## config.mk

```make
export PLATFORM = asap7
export DESIGN_NAME = riscv_rib_arb
export DESIGN_NICKNAME = d
export VERILOG_FILES = /design/src/rtl/riscv_rib_arb.sv
export SDC_FILE = /design/constraint.sdc
export NUM_CORES = 1
export LEC_CHECK = 0
export BUFFER_PORTS_ARGS = -buffer_cell BUFx2_ASAP7_75t_R
export CELL_PAD_IN_SITES_DETAIL_PLACEMENT = 0
export CELL_PAD_IN_SITES_GLOBAL_PLACEMENT = 1
export CORE_MARGIN = 1
export CORE_UTILIZATION = 40
export CORNER = TC
export DETAILED_ROUTE_END_ITERATION = 6
export GPL_ROUTABILITY_DRIVEN = 0
export PLACE_DENSITY_LB_ADDON = 0.1
export SKIP_LAST_GASP = 1
export SYNTH_ARGS = -nofsm -noshare
export SYNTH_HDL_FRONTEND = slang
export SYNTH_SLANG_ARGS = --single-unit
```

## constraint.sdc

```tcl
# times in ps, capacitances in fF
create_clock -name clk -period 300 [get_ports clk]
set_input_delay 0 -clock clk [delete_from_list [all_inputs] [get_ports clk]]
set_output_delay 0 -clock clk [all_outputs]
set_load 10 [all_outputs]
```

## src/rtl/riscv_rib_arb.sv

```systemverilog
// Round-robin arbiter granting MST_NUM masters one-at-a-time access to a shared RIB bus.
// Optional BUSY watchdog enabled by RIB_ARB_TIMEOUT_EN (forced error response after TIMEOUT_CYC cycles).
module riscv_rib_arb #(
   parameter int MST_NUM     = 3,
   parameter int TIMEOUT_CYC = 16
) (
   input  logic                  clk,
   input  logic                  rst_b,
   input  logic [MST_NUM-1:0]    mst_req,
   input  logic [MST_NUM-1:0]    mst_wr_en,
   input  logic [MST_NUM*32-1:0] mst_addr,
   input  logic [MST_NUM*32-1:0] mst_wdata,
   output logic [MST_NUM-1:0]    mst_gnt,
   output logic [MST_NUM-1:0]    mst_rvalid,
   output logic [31:0]           mst_rdata,
   output logic                  mst_err,
   output logic                  bus_req,
   output logic                  bus_wr_en,
   output logic [31:0]           bus_addr,
   output logic [31:0]           bus_wdata,
   input  logic                  bus_ack,
   input  logic [31:0]           bus_rdata,
   output logic                  core_hold
);
   localparam int IW = $clog2(MST_NUM);

   typedef enum logic [1:0] {IDLE = 2'd0, BUSY = 2'd1, RESP = 2'd2} state_t;
   typedef struct packed {
      logic        wr_en;
      logic [31:0] addr;
      logic [31:0] wdata;
   } cmd_t;

   state_t        state, state_nxt;
   logic [IW-1:0] ptr, win;
   logic          any_req, tmo, pend0, err_q;
   cmd_t          cmd, win_cmd;
   logic [31:0]   rdata_q;

   // first requester strictly after the previous winner, wrapping around
   always_comb begin
      win     = ptr;
      any_req = 1'b0;
      for (int k = 1; k <= MST_NUM; k++)
         for (int i = 0; i < MST_NUM; i++)
            if (!any_req && mst_req[i] && ((int'(ptr) + k) % MST_NUM) == i) begin
               win     = IW'(i);
               any_req = 1'b1;
            end
   end

   always_comb begin
      win_cmd = '0;
      for (int i = 0; i < MST_NUM; i++)
         if (win == IW'(i))
            win_cmd = '{mst_wr_en[i], mst_addr[32*i +: 32], mst_wdata[32*i +: 32]};
   end

   always_ff @(posedge clk or negedge rst_b)
      if (!rst_b) state <= IDLE;
      else        state <= state_nxt;

   always_comb begin
      state_nxt = state;
      case (state)
         IDLE:    if (any_req) state_nxt = BUSY;
         BUSY:    if (bus_ack || tmo) state_nxt = RESP;
         RESP:    state_nxt = IDLE;
         default: state_nxt = IDLE;
      endcase
   end

   always_ff @(posedge clk or negedge rst_b)
      if (!rst_b) begin
         ptr     <= IW'(MST_NUM - 1);
         cmd     <= '0;
         rdata_q <= '0;
         pend0   <= 1'b0;
      end else begin
         if (state == IDLE && any_req) begin
            ptr <= win;
            cmd <= win_cmd;
         end
         if (state == BUSY) begin
            if (bus_ack)  rdata_q <= bus_rdata;
            else if (tmo) rdata_q <= '0;
         end
         if (mst_gnt[0])         pend0 <= 1'b1;
         else if (mst_rvalid[0]) pend0 <= 1'b0;
      end

`ifdef RIB_ARB_TIMEOUT_EN
   logic [7:0] tmo_cnt;

   // an ack in the last allowed cycle completes normally
   assign tmo = (state == BUSY) && !bus_ack && (tmo_cnt == 8'(TIMEOUT_CYC - 1));

   always_ff @(posedge clk or negedge rst_b)
      if (!rst_b) begin
         tmo_cnt <= '0;
         err_q   <= 1'b0;
      end else begin
         if (state != BUSY) tmo_cnt <= '0;
         else if (!bus_ack) tmo_cnt <= tmo_cnt + 8'd1;
         if (state == BUSY && (bus_ack || tmo)) err_q <= ~bus_ack;
      end
`else
   assign tmo   = 1'b0;
   assign err_q = 1'b0;
`endif

   // outputs are gated by rst_b so an asserted reset silences them in the same cycle
   always_comb begin
      mst_gnt    = '0;
      mst_rvalid = '0;
      mst_rdata  = '0;
      mst_err    = 1'b0;
      bus_req    = 1'b0;
      bus_wr_en  = 1'b0;
      bus_addr   = '0;
      bus_wdata  = '0;
      if (rst_b) begin
         case (state)
            IDLE: if (any_req)
                     for (int i = 0; i < MST_NUM; i++) mst_gnt[i] = (win == IW'(i));
            BUSY: begin
               bus_req   = 1'b1;
               bus_wr_en = cmd.wr_en;
               bus_addr  = cmd.addr;
               bus_wdata = cmd.wdata;
            end
            RESP: begin
               for (int i = 0; i < MST_NUM; i++) mst_rvalid[i] = (ptr == IW'(i));
               mst_rdata = rdata_q;
               mst_err   = err_q;
            end
            default: ;
         endcase
      end
      core_hold = rst_b & ((mst_req[0] & ~mst_gnt[0]) | (pend0 & ~mst_rvalid[0]));
   end

endmodule
```

## asap7_excerpts/config.mk

```make
# From asap7/config.mk (excerpt)
# The design's config.mk overrides what is set with ?=.
export DONT_USE_CELLS          = *x1p*_ASAP7* *xp*_ASAP7*
export DONT_USE_CELLS          += SDF* ICG*
export IO_PLACER_H             ?= M4
export IO_PLACER_V             ?= M5
export MIN_ROUTING_LAYER       ?= M2
export MIN_CLK_ROUTING_LAYER   ?= M4
export MAX_ROUTING_LAYER       ?= M7
```

## asap7_excerpts/tech.lef

```lef
# From asap7/lef/asap7_tech_1x_201209.lef (excerpt)
LAYER M1
  TYPE ROUTING ;
  DIRECTION VERTICAL ;
  PITCH 0.036 ;
  WIDTH 0.018 ;
END M1
LAYER M2
  TYPE ROUTING ;
  DIRECTION HORIZONTAL ;
  WIDTH 0.018 ;
  PITCH 0.045 0.036 ;
END M2
LAYER M3
  TYPE ROUTING ;
  DIRECTION VERTICAL ;
  PITCH 0.036 ;
  WIDTH 0.018 ;
END M3
LAYER M4
  TYPE ROUTING ;
  DIRECTION HORIZONTAL ;
  PITCH 0.048 ;
  WIDTH 0.024 ;
END M4
LAYER M5
  TYPE ROUTING ;
  DIRECTION VERTICAL ;
  PITCH 0.048 ;
  WIDTH 0.024 ;
END M5
LAYER M6
  TYPE ROUTING ;
  DIRECTION HORIZONTAL ;
  PITCH 0.064 ;
  WIDTH 0.032 ;
END M6
LAYER M7
  TYPE ROUTING ;
  DIRECTION VERTICAL ;
  PITCH 0.064 ;
  WIDTH 0.032 ;
  TYPE ROUTING ;
  DIRECTION VERTICAL ;
END M7
# From asap7/lef/asap7sc7p5t_28_R_1x_220121a.lef (excerpt)
SITE asap7sc7p5t
  CLASS CORE ;
  SIZE 0.054 BY 0.270 ;
END asap7sc7p5t
```

## asap7_excerpts/setRC.tcl

```tcl
# From asap7/setRC.tcl (excerpt)
# kohm/um and fF/um, for estimates until the routed wires are extracted.
set_layer_rc -layer M2 -resistance 4.62311E-02 -capacitance 1.84542E-01
set_layer_rc -layer M3 -resistance 3.63251E-02 -capacitance 1.53955E-01
set_layer_rc -layer M4 -resistance 2.03083E-02 -capacitance 1.89434E-01
set_layer_rc -layer M5 -resistance 1.93005E-02 -capacitance 1.71593E-01
set_layer_rc -layer M6 -resistance 1.18619E-02 -capacitance 1.76146E-01
set_layer_rc -layer M7 -resistance 1.25311E-02 -capacitance 1.47030E-01
set_wire_rc -signal -resistance 3.23151E-02 -capacitance 1.73323E-01
set_wire_rc -clock -resistance 5.13971E-02 -capacitance 1.44549E-01
```

## asap7_excerpts/cells.lib

```liberty
/* Excerpt of the cell library that the flow read, with its values unchanged. Cells: for some kinds
   of gate, the type with the most total area after synthesis of the first run. Some cells of the
   worst setup path after layout of the first run are included. Delay tables are given for some arcs
   of that path, cut to the rows and columns near its slews and loads. Where several tables fit an
   arc's edges, the slowest sets its delay; tables that set no delay on this path are left out.
   Further tables are examples, with their first few index points only. Units and nominal
   conditions, the same in each file, are given once. Everything else is left out. */
/* asap7/lib/NLDM/asap7sc7p5t_AO_RVT_TT_nldm_211120.lib.gz */
library (asap7sc7p5t_AO_RVT_TT_nldm_211120) {
  delay_model : table_lookup;
  capacitive_load_unit (1,ff);
  leakage_power_unit : "1pW";
  time_unit : "1ps";
  voltage_unit : "1V";
  input_threshold_pct_fall : 50;
  input_threshold_pct_rise : 50;
  nom_temperature : 25;
  nom_voltage : 0.7;
  output_threshold_pct_fall : 50;
  output_threshold_pct_rise : 50;
  slew_lower_threshold_pct_fall : 10;
  slew_lower_threshold_pct_rise : 10;
  slew_upper_threshold_pct_fall : 90;
  slew_upper_threshold_pct_rise : 90;
  operating_conditions (PVT_0P7V_25C) {
    process : 1;
    temperature : 25;
    voltage : 0.7;
  }
  cell (AO22x1_ASAP7_75t_R) {
    area : 0.13122;
    leakage_power () {
      value : 109.675;
    }
    pin (Y) {
      direction : output;
      function : "(A1 * A2) + (B1 * B2)";
      max_capacitance : 46.08;
    }
    pin (A1) {
      direction : input;
      capacitance : 0.373286;
    }
    pin (A2) {
      direction : input;
      capacitance : 0.408576;
    }
    pin (B1) {
      direction : input;
      capacitance : 0.396932;
    }
    pin (B2) {
      direction : input;
      capacitance : 0.423442;
    }
  }
}
/* asap7/lib/NLDM/asap7sc7p5t_INVBUF_RVT_TT_nldm_220122.lib.gz */
library (asap7sc7p5t_INVBUF_RVT_TT_nldm_211120) {
  lu_table_template (delay_template_7x7_x1) {
    variable_1 : input_net_transition;
    variable_2 : total_output_net_capacitance;
  }
  cell (BUFx2_ASAP7_75t_R) {
    area : 0.0729;
    leakage_power () {
      value : 136.426;
    }
    pin (Y) {
      direction : output;
      function : "A";
      max_capacitance : 92.16;
    }
    pin (A) {
      direction : input;
      capacitance : 0.534279;
    }
  }
  cell (BUFx6f_ASAP7_75t_R) {
    area : 0.1458;
    pin (Y) {
      direction : output;
      function : "A";
      max_capacitance : 184.32;
      timing () {
        related_pin : "A";
        timing_sense : positive_unate;
        timing_type : combinational;
        cell_rise (delay_template_7x7_x1) {
          index_1 ("20, 40");
          index_2 ("5.76, 11.52, 23.04, 46.08");
          values ( \
            "22.1322, 26.3731, 34.3126, 49.7557", \
            "27.1907, 31.4782, 39.4574, 54.9336" \
          );
        }
      }
    }
    pin (A) {
      direction : input;
      capacitance : 1.20287;
    }
  }
}
/* asap7/lib/NLDM/asap7sc7p5t_OA_RVT_TT_nldm_211120.lib.gz */
library (asap7sc7p5t_OA_RVT_TT_nldm_211120) {
  lu_table_template (delay_template_7x7_x1) {
    variable_1 : input_net_transition;
    variable_2 : total_output_net_capacitance;
  }
  cell (OAI21x1_ASAP7_75t_R) {
    area : 0.11664;
    leakage_power () {
      value : 140.085;
    }
    pin (Y) {
      direction : output;
      function : "(!A1 * !A2) + (!B)";
      max_capacitance : 46.08;
      timing () {
        related_pin : "B";
        timing_sense : negative_unate;
        timing_type : combinational;
        when : "(!A1 * A2)";
        cell_rise (delay_template_7x7_x1) {
          index_1 ("10, 20");
          index_2 ("1.44, 2.88");
          values ( \
            "9.22537, 12.1412", \
            "12.2765, 15.8883" \
          );
        }
      }
    }
    pin (A1) {
      direction : input;
      capacitance : 1.1124;
    }
    pin (A2) {
      direction : input;
      capacitance : 0.952497;
    }
    pin (B) {
      direction : input;
      capacitance : 1.25069;
    }
  }
}
/* asap7/lib/NLDM/asap7sc7p5t_SEQ_RVT_TT_nldm_220123.lib */
library (asap7sc7p5t_SEQ_RVT_TT_nldm_220123) {
  lu_table_template (delay_template_7x7) {
    variable_1 : input_net_transition;
    variable_2 : total_output_net_capacitance;
  }
  power_lut_template (passive_power_template_7x1) {
    variable_1 : input_transition_time;
  }
  cell (DFFASRHQNx1_ASAP7_75t_R) {
    area : 0.37908;
    leakage_power () {
      value : 288.555;
    }
    pin (QN) {
      direction : output;
      function : "IQN";
      max_capacitance : 46.08;
      timing () {
        related_pin : "CLK";
        timing_sense : non_unate;
        timing_type : rising_edge;
        cell_fall (delay_template_7x7) {
          index_1 ("20, 40");
          index_2 ("2.88, 5.76");
          values ( \
            "72.3062, 85.7377", \
            "77.9739, 91.4094" \
          );
        }
      }
    }
    pin (CLK) {
      direction : input;
      capacitance : 0.462899;
      internal_power () {
        when : "(!D * !RESETN * !SETN * !QN)";
        rise_power (passive_power_template_7x1) {
          index_1 ("5, 10, 20");
          values ( \
            "0.267014, 0.264108, 0.259228" \
          );
        }
      }
    }
    pin (D) {
      direction : input;
      capacitance : 0.561679;
    }
    pin (RESETN) {
      direction : input;
      capacitance : 0.73979;
    }
    pin (SETN) {
      direction : input;
      capacitance : 1.07945;
    }
    ff (IQN,IQNN) {
      clear : "!SETN";
      clocked_on : "CLK";
      next_state : "!D";
      preset : "!RESETN";
    }
  }
}
/* asap7/lib/NLDM/asap7sc7p5t_SIMPLE_RVT_TT_nldm_211120.lib.gz */
library (asap7sc7p5t_SIMPLE_RVT_TT_nldm_211120) {
  lu_table_template (delay_template_7x7_x1) {
    variable_1 : input_net_transition;
    variable_2 : total_output_net_capacitance;
  }
  cell (AND2x2_ASAP7_75t_R) {
    area : 0.08748;
    pin (Y) {
      direction : output;
      function : "(A * B)";
      max_capacitance : 92.16;
      timing () {
        related_pin : "A";
        timing_sense : positive_unate;
        timing_type : combinational;
        cell_fall (delay_template_7x7_x1) {
          index_1 ("10, 20, 40");
          index_2 ("2.88, 5.76, 11.52");
          values ( \
            "24.9537, 30.1952, 40.002", \
            "28.5315, 33.8085, 43.554", \
            "35.2617, 40.5906, 50.3558" \
          );
        }
      }
    }
    pin (A) {
      direction : input;
      capacitance : 0.483326;
    }
    pin (B) {
      direction : input;
      capacitance : 0.526322;
    }
  }
  cell (NOR2x1_ASAP7_75t_R) {
    area : 0.08748;
    leakage_power () {
      value : 82.0628;
    }
    pin (Y) {
      direction : output;
      function : "(!A * !B)";
      max_capacitance : 46.08;
      timing () {
        related_pin : "A";
        timing_sense : negative_unate;
        timing_type : combinational;
        cell_fall (delay_template_7x7_x1) {
          index_1 ("40, 80");
          index_2 ("0.72, 1.44, 2.88");
          values ( \
            "18.1092, 21.9899, 28.065", \
            "24.4864, 29.4085, 37.7984" \
          );
        }
      }
    }
    pin (A) {
      direction : input;
      capacitance : 1.00136;
    }
    pin (B) {
      direction : input;
      capacitance : 1.01718;
    }
  }
}
```

# Cells and area after synthesis of the first run, for the excerpt's cell types
[synth_cell_usage]
columns = ["cell_type", "count", "area_um2"]
rows = [
  ["DFFASRHQNx1", 102, 38.666],
  ["NOR2x1", 198, 17.321],
  ["AO22x1", 80, 10.498],
  ["OAI21x1", 67, 7.815],
  ["BUFx2", 97, 7.071],
  ["BUFx6f", 6, 0.875],
  ["AND2x2", 8, 0.700],
  ["types not in the excerpt (22)", 475, 44.425],
  ["total", 1033, 127.371],
]

# Cell delays on the worst setup path of the routed design of the first run
# Loads are pin plus wire capacitance. Wire resistance can move a delay away from a plain table lookup.
[layout_launch]
path_type = "flip-flop to output port"
launch_clk_at_ps = 70.7
[layout_arcs]
columns = ["cell_type", "arc", "edge_in_out", "wire_delay_in_ps", "in_slew_ps", "load_cap_fF", "arc_delay_ps", "t_out_ps"]
rows = [
  ["DFFASRHQNx1", "CLK -> QN", "rise -> fall", 0.0, 36.1, 3.03, 77.5, 148.2],
  ["AND2x2", "A -> Y", "fall -> fall", 0.1, 39.5, 3.31, 35.7, 184.0],
  ["OAI21x1", "B -> Y", "fall -> rise", 0.4, 17.0, 1.95, 12.5, 196.9],
  ["BUFx6f", "A -> Y", "rise -> rise", 0.1, 31.7, 29.52, 33.2, 230.2],
  ["NOR2x1", "A -> Y", "rise -> fall", 16.2, 71.7, 1.23, 26.5, 272.9],
  ["AOI21x1", "A1 -> Y", "fall -> rise", 0.1, 26.5, 1.30, 17.0, 290.0],
  ["BUFx6f", "A -> Y", "rise -> rise", 0.1, 24.6, 10.73, 25.6, 315.7],
]
[layout_path_end]
arrival_time_ps = 318.3
required_time_ps = 300.0
setup_slack_ps = -18.3

==> impl_metrics.toml, run 1 <==
[status]
status = "finished, violations left"
failed_checks = "setup timing"

[timing]
setup_tns_ps = -602.3
min_period_over_period_pct = 106.1
finalHoldViolCount = 0
tightest_slew_ps = 188.8
slew_headroom_pct = 41.02
period_minus_slack_ps = 318.3
fmax_mhz = 3142
setup_viol = 93
rsz0062_at_grt = "true"
fin_skew_ps = 6.129
worst_slack_ps = -18.29
slew_viol_final = 0
hold_ws_ps = 1.897

[grt]
grt_use_total_pct = 13.41
grt_busiest_layer = "M2"
grt_pass1_wl_mm = 6.626
use_m4_pct = 4.339
grt_pass1_vias = 12670
grt.m3_usage_pct = 26.77
m2_usage_pct = 29.75
grt_max_degree = 73
gr-total-overflow = 0

[routing]
wire_per_inst_microns = 2.257
firstDrtPassIters = 4
m2_length_mm = 1.625
wl_mm = 5.007
drcViolationCount = 0
wl_m3_mm = 2.460
ant_nets = 0
m4_length_microns = 677
viasPerCell = 6.976
routed-via-count = 15470
dr.first_iter.drc_count = 280

[cells_and_area]
final_nets = 2316
fin_util_pct = 70.74
fillers = 1472
drive_gt1_share_pct = 60.30
seq_area_sq_um = 38.67
design_area_sq_um = 220.6
final_cells = 2218
multiInputGateArea_sq_um = 77.97
synthToLayoutAreaGrowth_pct = 73.16
num_antenna_cells = 0

[worst_setup_path]
crit_type = "register to output pin"
end_kind = "output pin"
critical-path-top-delay-family = "flip-flops"
crit_arrival_ps = 318
endpoint = "core_hold"
startpoint_type = "register"
cp_slowest_cell = "DFFASRHQNx1"
critical_path_depth = 6
r2r-end = "cmd[53]$_DFFE_PN0P_"
crit_buf_inv = 2
r2r_start = "ptr[0]$_DFFE_PN0P_"
rrSetupSlack_ps = -11
cpPeakStageDelay_ps = 77
timing.critical_path.mode_cell = "BUFx6f"
crit_start = "state[0]$_DFFE_PN0P_"
path_cells = "AND2x2 -> OAI21x1 -> BUFx6f -> NOR2x1 -> AOI21x1 -> BUFx6f"
cp.required_ps = 300
crit_fanout = 36
rr_worst_depth = 7

[floorplan]
die_x_microns = 19.84
die_h_microns = 19.84
rows = 65
die_area_sq_um = 393.8
coreArea_sq_um = 311.8
start_util_pct = 40.85
pin_count = 339

[yosys]
yosysWarnings = 1
syn_avg_cell_area_sq_um = 0.1233
synthCells = 1033
synth.yosys.seq_area_share_pct = 30.36
yosys.cell_types.count = 29
syn_area_sq_um = 127.4
synth_seq_cells = 102

[cts]
path_clk_slew_ps = 36
cts_buffers = 9
cts_max_level = 3
clk_path_buf_depth = 2
cts-root-buf = "BUFx4"
cts_tree = "built"
cts.sinks = 102
insertion_delay_ps = 72

[min_path]
min_from = "mst_wdata[21]"
hold_class = "input port to register"
hold_depth = 6

[power_and_ir_drop]
p_per_area_nw_per_um2 = 16700
totalPowerFinal_mw = 3.683
p_leak_nw = 187.5
ir_worst_vdd_mv = 6.052

[placement]
portBuffers = 337
placed_cells = 1512
hpwl_mm = 2.680
pre_cts_ws_ps = 13.29
placed_area_sq_um = 154.9

[flow_run]
drv_cap = 0
sequential cells by signal, summed over array words and instances (netlist names):
signal and cells:
cmd 65, pend0 1, ptr 2, rdata_q 32, state 2
synth_stat cells (all sizes together):
library cell | number | area, sq um
AOI21 | 1 | 0.1166
OAI21 | 67 | 7.815
OR4 | 1 | 0.1021
DFFASRHQN | 102 | 38.67
TIELO | 1 | 0.04374
OA211 | 2 | 0.2333
TIEHI | 1 | 0.04374
AND3 | 5 | 0.4374
AO221 | 1 | 0.1458
NAND2 | 5 | 0.4374
OR2 | 1 | 0.08748
BUF | 124 | 9.958
AND2 | 8 | 0.6998
AND5 | 1 | 0.1166
AO22 | 130 | 17.79
AND4 | 1 | 0.1021
AO32 | 66 | 7.698
OR3 | 69 | 6.036
INV | 77 | 3.412
MAJ | 1 | 0.1312
OA21 | 70 | 7.144
AO21 | 101 | 8.835
NOR2 | 198 | 17.32
cell families (layout without fill, tap and decap cells):
kind of cell | after synthesis | in the layout | synth area share [%]
compound gates | 438 | 438 | 39.08
simple gates | 289 | 289 | 19.89
buf+inv | 201 | 1155 | 10.50
flops | 102 | 102 | 30.36
other cells | 2 | 103 | 0.06868
fa+ha+maj | 1 | 1 | 0.1030
cell usage in the layout (no fill, tap or decap), drive strengths merged, types with 8 or more instances in the layout:
cell type,count
BUF,1072
NOR2,198
AO22,130
DFFASRHQN,102
TIEHI,102
AO21,101
INV,79
OA21,70
OR3,69
OAI21,67
AO32,66
AND2,8
per-layer routing:
| layer | share of wire (%) | up-vias |
|---|---|---|
| M7 | 0 | - |
| M3 | 49 | 1361 |
| M2 | 32 | 8193 |
| M4 | 14 | 237 |
| M6 | 0 | 0 |
| M1 | - | 5682 |
| M5 | 4.9 | 0 |
worst min-delay path: stages:
cell and delay, ps:
BUFx2 15, BUFx2 20, NOR2x1 11, OAI21x1 9, AO22x1 19, AO22x2 20
timing repair:
| item | CTS | global route |
|---|---|---|
| setup buffers | 18 | 9 |
| pin swaps | 8 | 14 |
| endpoints found under the setup margin | 103 | 167 |
| endpoints found under the hold margin | 204 | 97 |
| hold buffers | 312 | 339 |
| gates cloned | 10 | 6 |
| gates resized for setup | 202 | 157 |
final cells by class:
cell class                 instances  area share, %
clock buffer                      10         0.4958
clock inverter                     6         0.7206
inverter                          77          1.554
multi-input combinational        728          35.35
sequential                       102          17.53
tap                              130          1.719
tie                              103          2.043
timing repair buffer            1062          40.58
report_power, final:
part | total [mW] | leakage, nW | internal [mW] | switching (mW)
combinational | 2.58 | 168 | 1.29 | 1.29
sequential | 0.854 | 17.2 | 0.667 | 0.187
clock | 0.254 | 2.27 | 0.0825 | 0.171
total | 3.68 | 188 | 2.04 | 1.65
worst min path at each step:
stage                         endpoint
2_1_floorplan       ptr[1]$_DFFE_PN1P_
3_3_place_gp    rdata_q[6]$_DFFE_PN0P_
3_5_place_dp   rdata_q[23]$_DFFE_PN0P_
4_1_cts            cmd[63]$_DFFE_PN0P_
5_1_grt            cmd[21]$_DFFE_PN0P_
6_report           cmd[21]$_DFFE_PN0P_
Power figures use the tool's default switching activity.
==> run 2, diff against run 1 <==
Settings changed: CAP_MARGIN set to 25, CELL_PAD_IN_SITES_GLOBAL_PLACEMENT 1 to 2, CORE_UTILIZATION 40 to 30.
==> run 2 against run 1 <==
  * Largest power group unchanged
  * Count of clock-buffer cells in the layout did not move
  * The run still ends with setup timing unresolved
  * Cell area rose by 2.7%
  * Critical endpoint is now bus_wdata[21]
  * Core utilization decreased by 17 points
  * Critical path depth is the same
  * Clock skew fell by 0.38 ps
  * Highest routed layer is now M7
  * Setup slack lost 29 ps
  * Largest cell class unchanged
  * Sequential power increased by 2.5%
==> impl_metrics.toml, run 2 (synthesis gave the netlist of run 1 again) <==
[cts]
cts.sinks = 102
insertion_delay_ps = 74
path_clk_slew_ps = 36
cts_buffers = 9
clk_path_buf_depth = 2
cts_max_level = 3
cts-root-buf = "BUFx4"
cts_tree = "built"

[routing]
m2_length_mm = 2.022
wl_m3_mm = 2.620
firstDrtPassIters = 4
dr.first_iter.drc_count = 184
wire_per_inst_microns = 2.325
routed-via-count = 15120
wl_mm = 5.266
drcViolationCount = 0
m4_length_microns = 406
viasPerCell = 6.675
ant_nets = 0

[worst_setup_path]
crit_start = "state[1]$_DFFE_PN0P_"
startpoint_type = "register"
rr_worst_depth = 8
r2r_start = "ptr[0]$_DFFE_PN0P_"
rrSetupSlack_ps = -18
crit_arrival_ps = 347
end_kind = "output pin"
cp.required_ps = 300
r2r-end = "cmd[8]$_DFFE_PN0P_"
endpoint = "bus_wdata[21]"
crit_type = "register to output pin"
crit_fanout = 30

[min_path]
min_from = "bus_rdata[16]"
hold_depth = 6
hold_class = "input port to register"

[timing]
setup_tns_ps = -2793
fmax_mhz = 2880
slew_viol_final = 0
finalHoldViolCount = 0
fin_skew_ps = 5.745
min_period_over_period_pct = 115.7
tightest_slew_ps = 238.3
setup_viol = 137
slew_headroom_pct = 25.53
rsz0062_at_grt = "true"
period_minus_slack_ps = 347.2
worst_slack_ps = -47.23

[grt]
grt_pass1_wl_mm = 7.171
gr-total-overflow = 0
grt_pass1_vias = 12860
grt_use_total_pct = 11.26
grt_max_degree = 102

[status]
status = "finished, violations left"
failed_checks = "setup timing"

[floorplan]
die_x_microns = 22.61
rows = 76
die_area_sq_um = 511.0
die_h_microns = 22.61
pin_count = 339
coreArea_sq_um = 422.2
start_util_pct = 30.17

[cells_and_area]
synthToLayoutAreaGrowth_pct = 77.86
final_nets = 2341
drive_gt1_share_pct = 61.90
top_register = "cmd"
largest_register_ffs = 65
num_antenna_cells = 0
final_common_cell = "BUFx2"
final_cell_mix = "BUFx2 (897), NOR2x1 (133), BUFx6f (118)"
top_regs = "cmd: 65 flops, rdata_q: 32 flops"
fillers = 2338

[power_and_ir_drop]
ir_worst_vdd_mv = 7.340
p_per_area_nw_per_um2 = 16860
p_leak_nw = 198.6

[flow_run]
drv_cap = 0

[placement]
portBuffers = 337
pre_cts_ws_ps = 11.02
hpwl_mm = 3.048
run 2: changes by cell type in the layout (fill, tap and decap cells not counted), sizes merged:
cell	before	now
BUF	1072	1097
INV	79	82
CKINVDC	4	1
run 2: repair_timing:
item	4_1_cts	5_1_grt
pin swaps	12	16
hold buffers	318	348
hold endpoints to repair	204	97
setup buffers	22	8
gates cloned	10	8
endpoints found under the setup margin	102	168
run 2: where the power goes:
part / switching [mW] / internal (mW)
registers: 0.207 / 0.668
clock network: 0.171 / 0.0794
logic: 1.31 / 1.38
total: 1.69 / 2.13
run 2: critical path: stages, from the launching register on:
cell and delay [ps]:
DFFASRHQNx1 66, BUFx3 25, INVx2 8, OR3x2 46, BUFx12f 26, NOR2x2 24, BUFx6f 27
run 2: layout make-up:
class | count | area [sq um] | share of cell area (%)
clock inverters | 6 | 0.8456 | 0.3733
repair buffers | 1087 | 94.39 | 41.67
tie cells | 103 | 4.505 | 1.989
well taps | 152 | 4.432 | 1.956
clock buffers | 10 | 1.094 | 0.4827
inverters | 77 | 3.470 | 1.532
flip-flops and latches | 102 | 38.67 | 17.07
multi-input cells | 728 | 79.14 | 34.93
run 2: metal layers:
layer  share of wire, %  vias up  global-route usage, %
M3                   50      905                  22.56
M7                0.057        -                      0
M2                   38     8276                  25.15
M1                    -     5732                      -
M5                  4.0        2                  3.812
M6                0.019        2                      0
M4                  7.7      203                  3.488
run 2: per-stage QoR:
| stage | area (sq um) | utilization [%] | hold WS, ps | power, mW | instances |
|---|---|---|---|---|---|
| 6_report | 226.5 | 53.66 | 7.576 | 3.820 | 2265 |
| 3_3_place_gp | 156.1 | 36.97 | 24.87 | 2.860 | 1537 |
| 5_1_grt | 226.5 | 53.66 | 0.2988 | 3.956 | 2265 |
| 4_1_cts | 196.7 | 46.59 | -43.83 | 3.576 | 1903 |
| 2_1_floorplan | 131.8 | - | -26.67 | 2.536 | 1134 |
| 3_5_place_dp | 156.1 | 36.97 | 24.76 | 2.865 | 1537 |
run 2: how the worst min path moves through the flow:
stage / end / slack [ps]
2_1_floorplan: ptr[1]$_DFFE_PN1P_ / -27
3_3_place_gp: rdata_q[13]$_DFFE_PN0P_ / 25
3_5_place_dp: rdata_q[20]$_DFFE_PN0P_ / 25
4_1_cts: cmd[9]$_DFFE_PN0P_ / -44
5_1_grt: rdata_q[29]$_DFFE_PN0P_ / 0.3
6_report: rdata_q[16]$_DFFE_PN0P_ / 8
==> run 3, diff against run 2 <==
Settings changed: ABC_AREA set to 1.
==> run 3 against run 2 <==
  * The run ends with hold timing, setup timing unresolved
  * Combinational power up 54%
  * Wire length shrank 18%
  * Register-to-register slack got worse by 99 ps
  * Flip-flop and latch count did not move
  * Power grew 35%
  * Sequential share of layout area shrank 0.19 points
  * Clock power is 5% lower
==> impl_metrics.toml, run 3 <==
[timing]
slew_viol_final = 0
slew_headroom_pct = 44.27
setup_viol = 116
finalHoldViolCount = 15
fin_skew_ps = 5.179
min_period_over_period_pct = 140.4
period_minus_slack_ps = 421.3
setup_tns_ps = -7701
hold_ws_ps = -2.615
rsz0062_at_grt = "true"
fmax_mhz = 2374
worst_slack_ps = -121.3
tightest_slew_ps = 178.3

[worst_setup_path]
critical-path-top-delay-family = "buffers and inverters"
crit_type = "register to output pin"
r2r_start = "ptr[0]$_DFFE_PN0P_"
crit_buf_inv = 5
cpPeakStageDelay_ps = 83
cp_slowest_cell = "DFFASRHQNx1"
crit_start = "ptr[0]$_DFFE_PN0P_"
crit_arrival_ps = 421
crit_fanout = 4
end_kind = "output pin"
cp.required_ps = 300
path_cells = "XOR2x2 -> OAI21x1 -> NOR2x1 -> BUFx3 -> NAND3x1 -> NOR2x1 -> AOI21x1 -> BUFx6f -> NAND2x2 -> BUFx6f -> BUFx12f -> NOR2x2 -> BUFx6f"
startpoint_type = "register"
timing.critical_path.mode_cell = "BUFx6f"

[power_and_ir_drop]
p_leak_nw = 196.2
power_frac_seq_pct = 14.8
ir_worst_vdd_mv = 7.648
p_sw_mw = 2.473
pwr-share-clk_pct = 4.6
p_int_mw = 2.702
switching_share_pct = 47.78
pwr-share-comb_pct = 80.6
p_per_area_nw_per_um2 = 22590

[yosys]
synth-main-ff-cell = "DFFASRHQNx1"
synthCells = 1026
synth_most_common_cell = "INVx1"
yosys.cell_types.count = 22
synthAdderAreaFrac_pct = 0
async_flop_share_pct = 100.0
synth-simple-area-share_pct = 30.97
syn_avg_cell_area_sq_um = 0.1170
synth.yosys.seq_area_share_pct = 32.21
yosysWarnings = 1
synth_seq_cells = 102
synth.top_cells.by_area = "DFFASRHQNx1 (32%), OAI21x1 (20%), NOR3x1 (9.0%), INVx1 (8.7%), NOR2x1 (7.7%)"
synth_largest_area_cell = "DFFASRHQNx1"
synth_comb_area_leader = "simple AND/OR/NAND/NOR gates"
synth_compound_area_share_pct = 22.44
synth_top_area_share_pct = 32.21
synth_common_cells = "INVx1 (240), OAI21x1 (201), NOR2x1 (106)"
syn_area_sq_um = 120.1
synth_xor_xnor_area_share_pct = 0.1336

[placement]
placed_cells = 1621
hpwl_mm = 2.757
portBuffers = 337
pre_cts_ws_ps = -82.39
placed_area_sq_um = 158.0

[floorplan]
start_util_pct = 30.57
rows = 73
die_x_microns = 22.00
die_h_microns = 22.00
coreArea_sq_um = 392.7
die_area_sq_um = 484.2
pin_count = 339

[routing]
wire_per_inst_microns = 1.786
wl_m3_mm = 2.214
m4_length_microns = 327
dr.first_iter.drc_count = 185
viasPerCell = 5.611
routed-via-count = 13600
m2_length_mm = 1.540
ant_nets = 0
wl_mm = 4.330
drcViolationCount = 0
firstDrtPassIters = 4

[cells_and_area]
largest_register_ffs = 65
top_register = "cmd"
fin_util_pct = 58.33
final_cells = 2424
final_common_cell = "BUFx2"
final_nets = 2506
design_area_sq_um = 229.1
top_regs = "cmd: 65 flops, rdata_q: 32 flops"
num_antenna_cells = 0
final_cell_mix = "BUFx2 (994), INVx1 (235), OAI21x1 (201)"
drive_gt1_share_pct = 56.50
synthToLayoutAreaGrowth_pct = 90.82

[cts]
cts_tree = "built"
cts.sinks = 102
path_clk_slew_ps = 35
insertion_delay_ps = 70
clk_path_buf_depth = 2
cts-root-buf = "BUFx4"
cts_max_level = 3
cts_buffers = 9

[grt]
grt_use_total_pct = 9.449
gr-total-overflow = 0
grt_pass1_wl_mm = 5.869
grt_max_degree = 81
grt_pass1_vias = 11690
m2_usage_pct = 20.22
use_m4_pct = 3.012
grt_busiest_layer = "M2"
grt.m3_usage_pct = 19.63

[status]
status = "finished, violations left"
failed_checks = "hold timing, setup timing"

[min_path]
hold_class = "input port to register"
min_from = "mst_addr[2]"

[flow_run]
drv_cap = 0
[run 3: cell count changes after synthesis, sizes merged, moves of 70 or more]
cell / delta
NOR2: -92
AO22: -130
INV: +165
OAI21: +134
OA21: -70
[run 3: timing repair]
item / CTS / global route
setup buffers: 24 / 16
resized for setup: 117 / 122
endpoints found under the setup margin: 172 / 167
hold buffers: 335 / 405
endpoints found under the hold margin: 201 / 97
cloned: 7 / 8
pin swaps: 33 / 43
[run 3: kinds of logic (layout without fill, tap and decap cells)]
| logic type | count (synthesis) | in the layout |
|---|---|---|
| AOI/OAI and AO/OA | 240 | 240 |
| xor gates and xnor gates | 1 | 1 |
| buffers and inverters | 320 | 1471 |
| DFF | 102 | 102 |
| other | 2 | 103 |
| and+or+nand+nor | 361 | 361 |
[run 3: tightest hold or removal path, delay by kind of cell]
family	cells	cell delay (ps)
and+or+nand+nor	1	11
buffers and inverters	4	57
AOI/OAI and AO/OA	2	19
[run 3: through the flow]
stage                     power, mW  hold WS, ps
after floorplan               3.288       -26.67
after global placement        3.914        11.13
after detailed placement      3.921        10.29
after CTS                     4.791       -41.52
after global routing          5.389       -6.071
final                         5.175       -2.615
[run 3: layer usage]
layer | vias up | part of all wire [%]
M5 | 0 | 5.7
M2 | 7163 | 36
M7 | - | 0
M4 | 228 | 7.6
M3 | 676 | 51
M6 | 0 | 0
M1 | 5533 | -
[run 3: final cells by class]
class | instances | area [sq um]
repair buffers | 1213 | 103.0
tie cells | 103 | 4.505
inverters | 242 | 10.75
flip-flops and latches | 102 | 38.67
clock inverters | 7 | 1.181
multi-input cells | 602 | 65.83
well taps | 146 | 4.257
clock buffers | 9 | 0.9185
fillers | 2127 | 163.7
[run 3: final timing paths]
| check | end | slack, ps | cells past startpoint |
|---|---|---|---|
| max in group asynchronous | cmd[38]$_DFFE_PN0P_ | 205 | 5 |
| min in group asynchronous | cmd[60]$_DFFE_PN0P_ | 20 | 5 |
| max | mst_gnt[2] | -121 | 13 |
| max reg2reg | cmd[41]$_DFFE_PN0P_ | -117 | 15 |
| min | cmd[34]$_DFFE_PN0P_ | -3 | 7 |
| min reg2reg | pend0$_DFFE_PN0P_ | 68 | 2 |
[run 3: power by group through the flow]
stage	combinational, mW	sequential [mW]	clock [mW]
floorplan	2.52	0.769	0
global placement	3.14	0.778	0
detailed placement	3.14	0.780	0
CTS	3.78	0.765	0.246
global route	4.36	0.777	0.257
finish	4.17	0.766	0.238
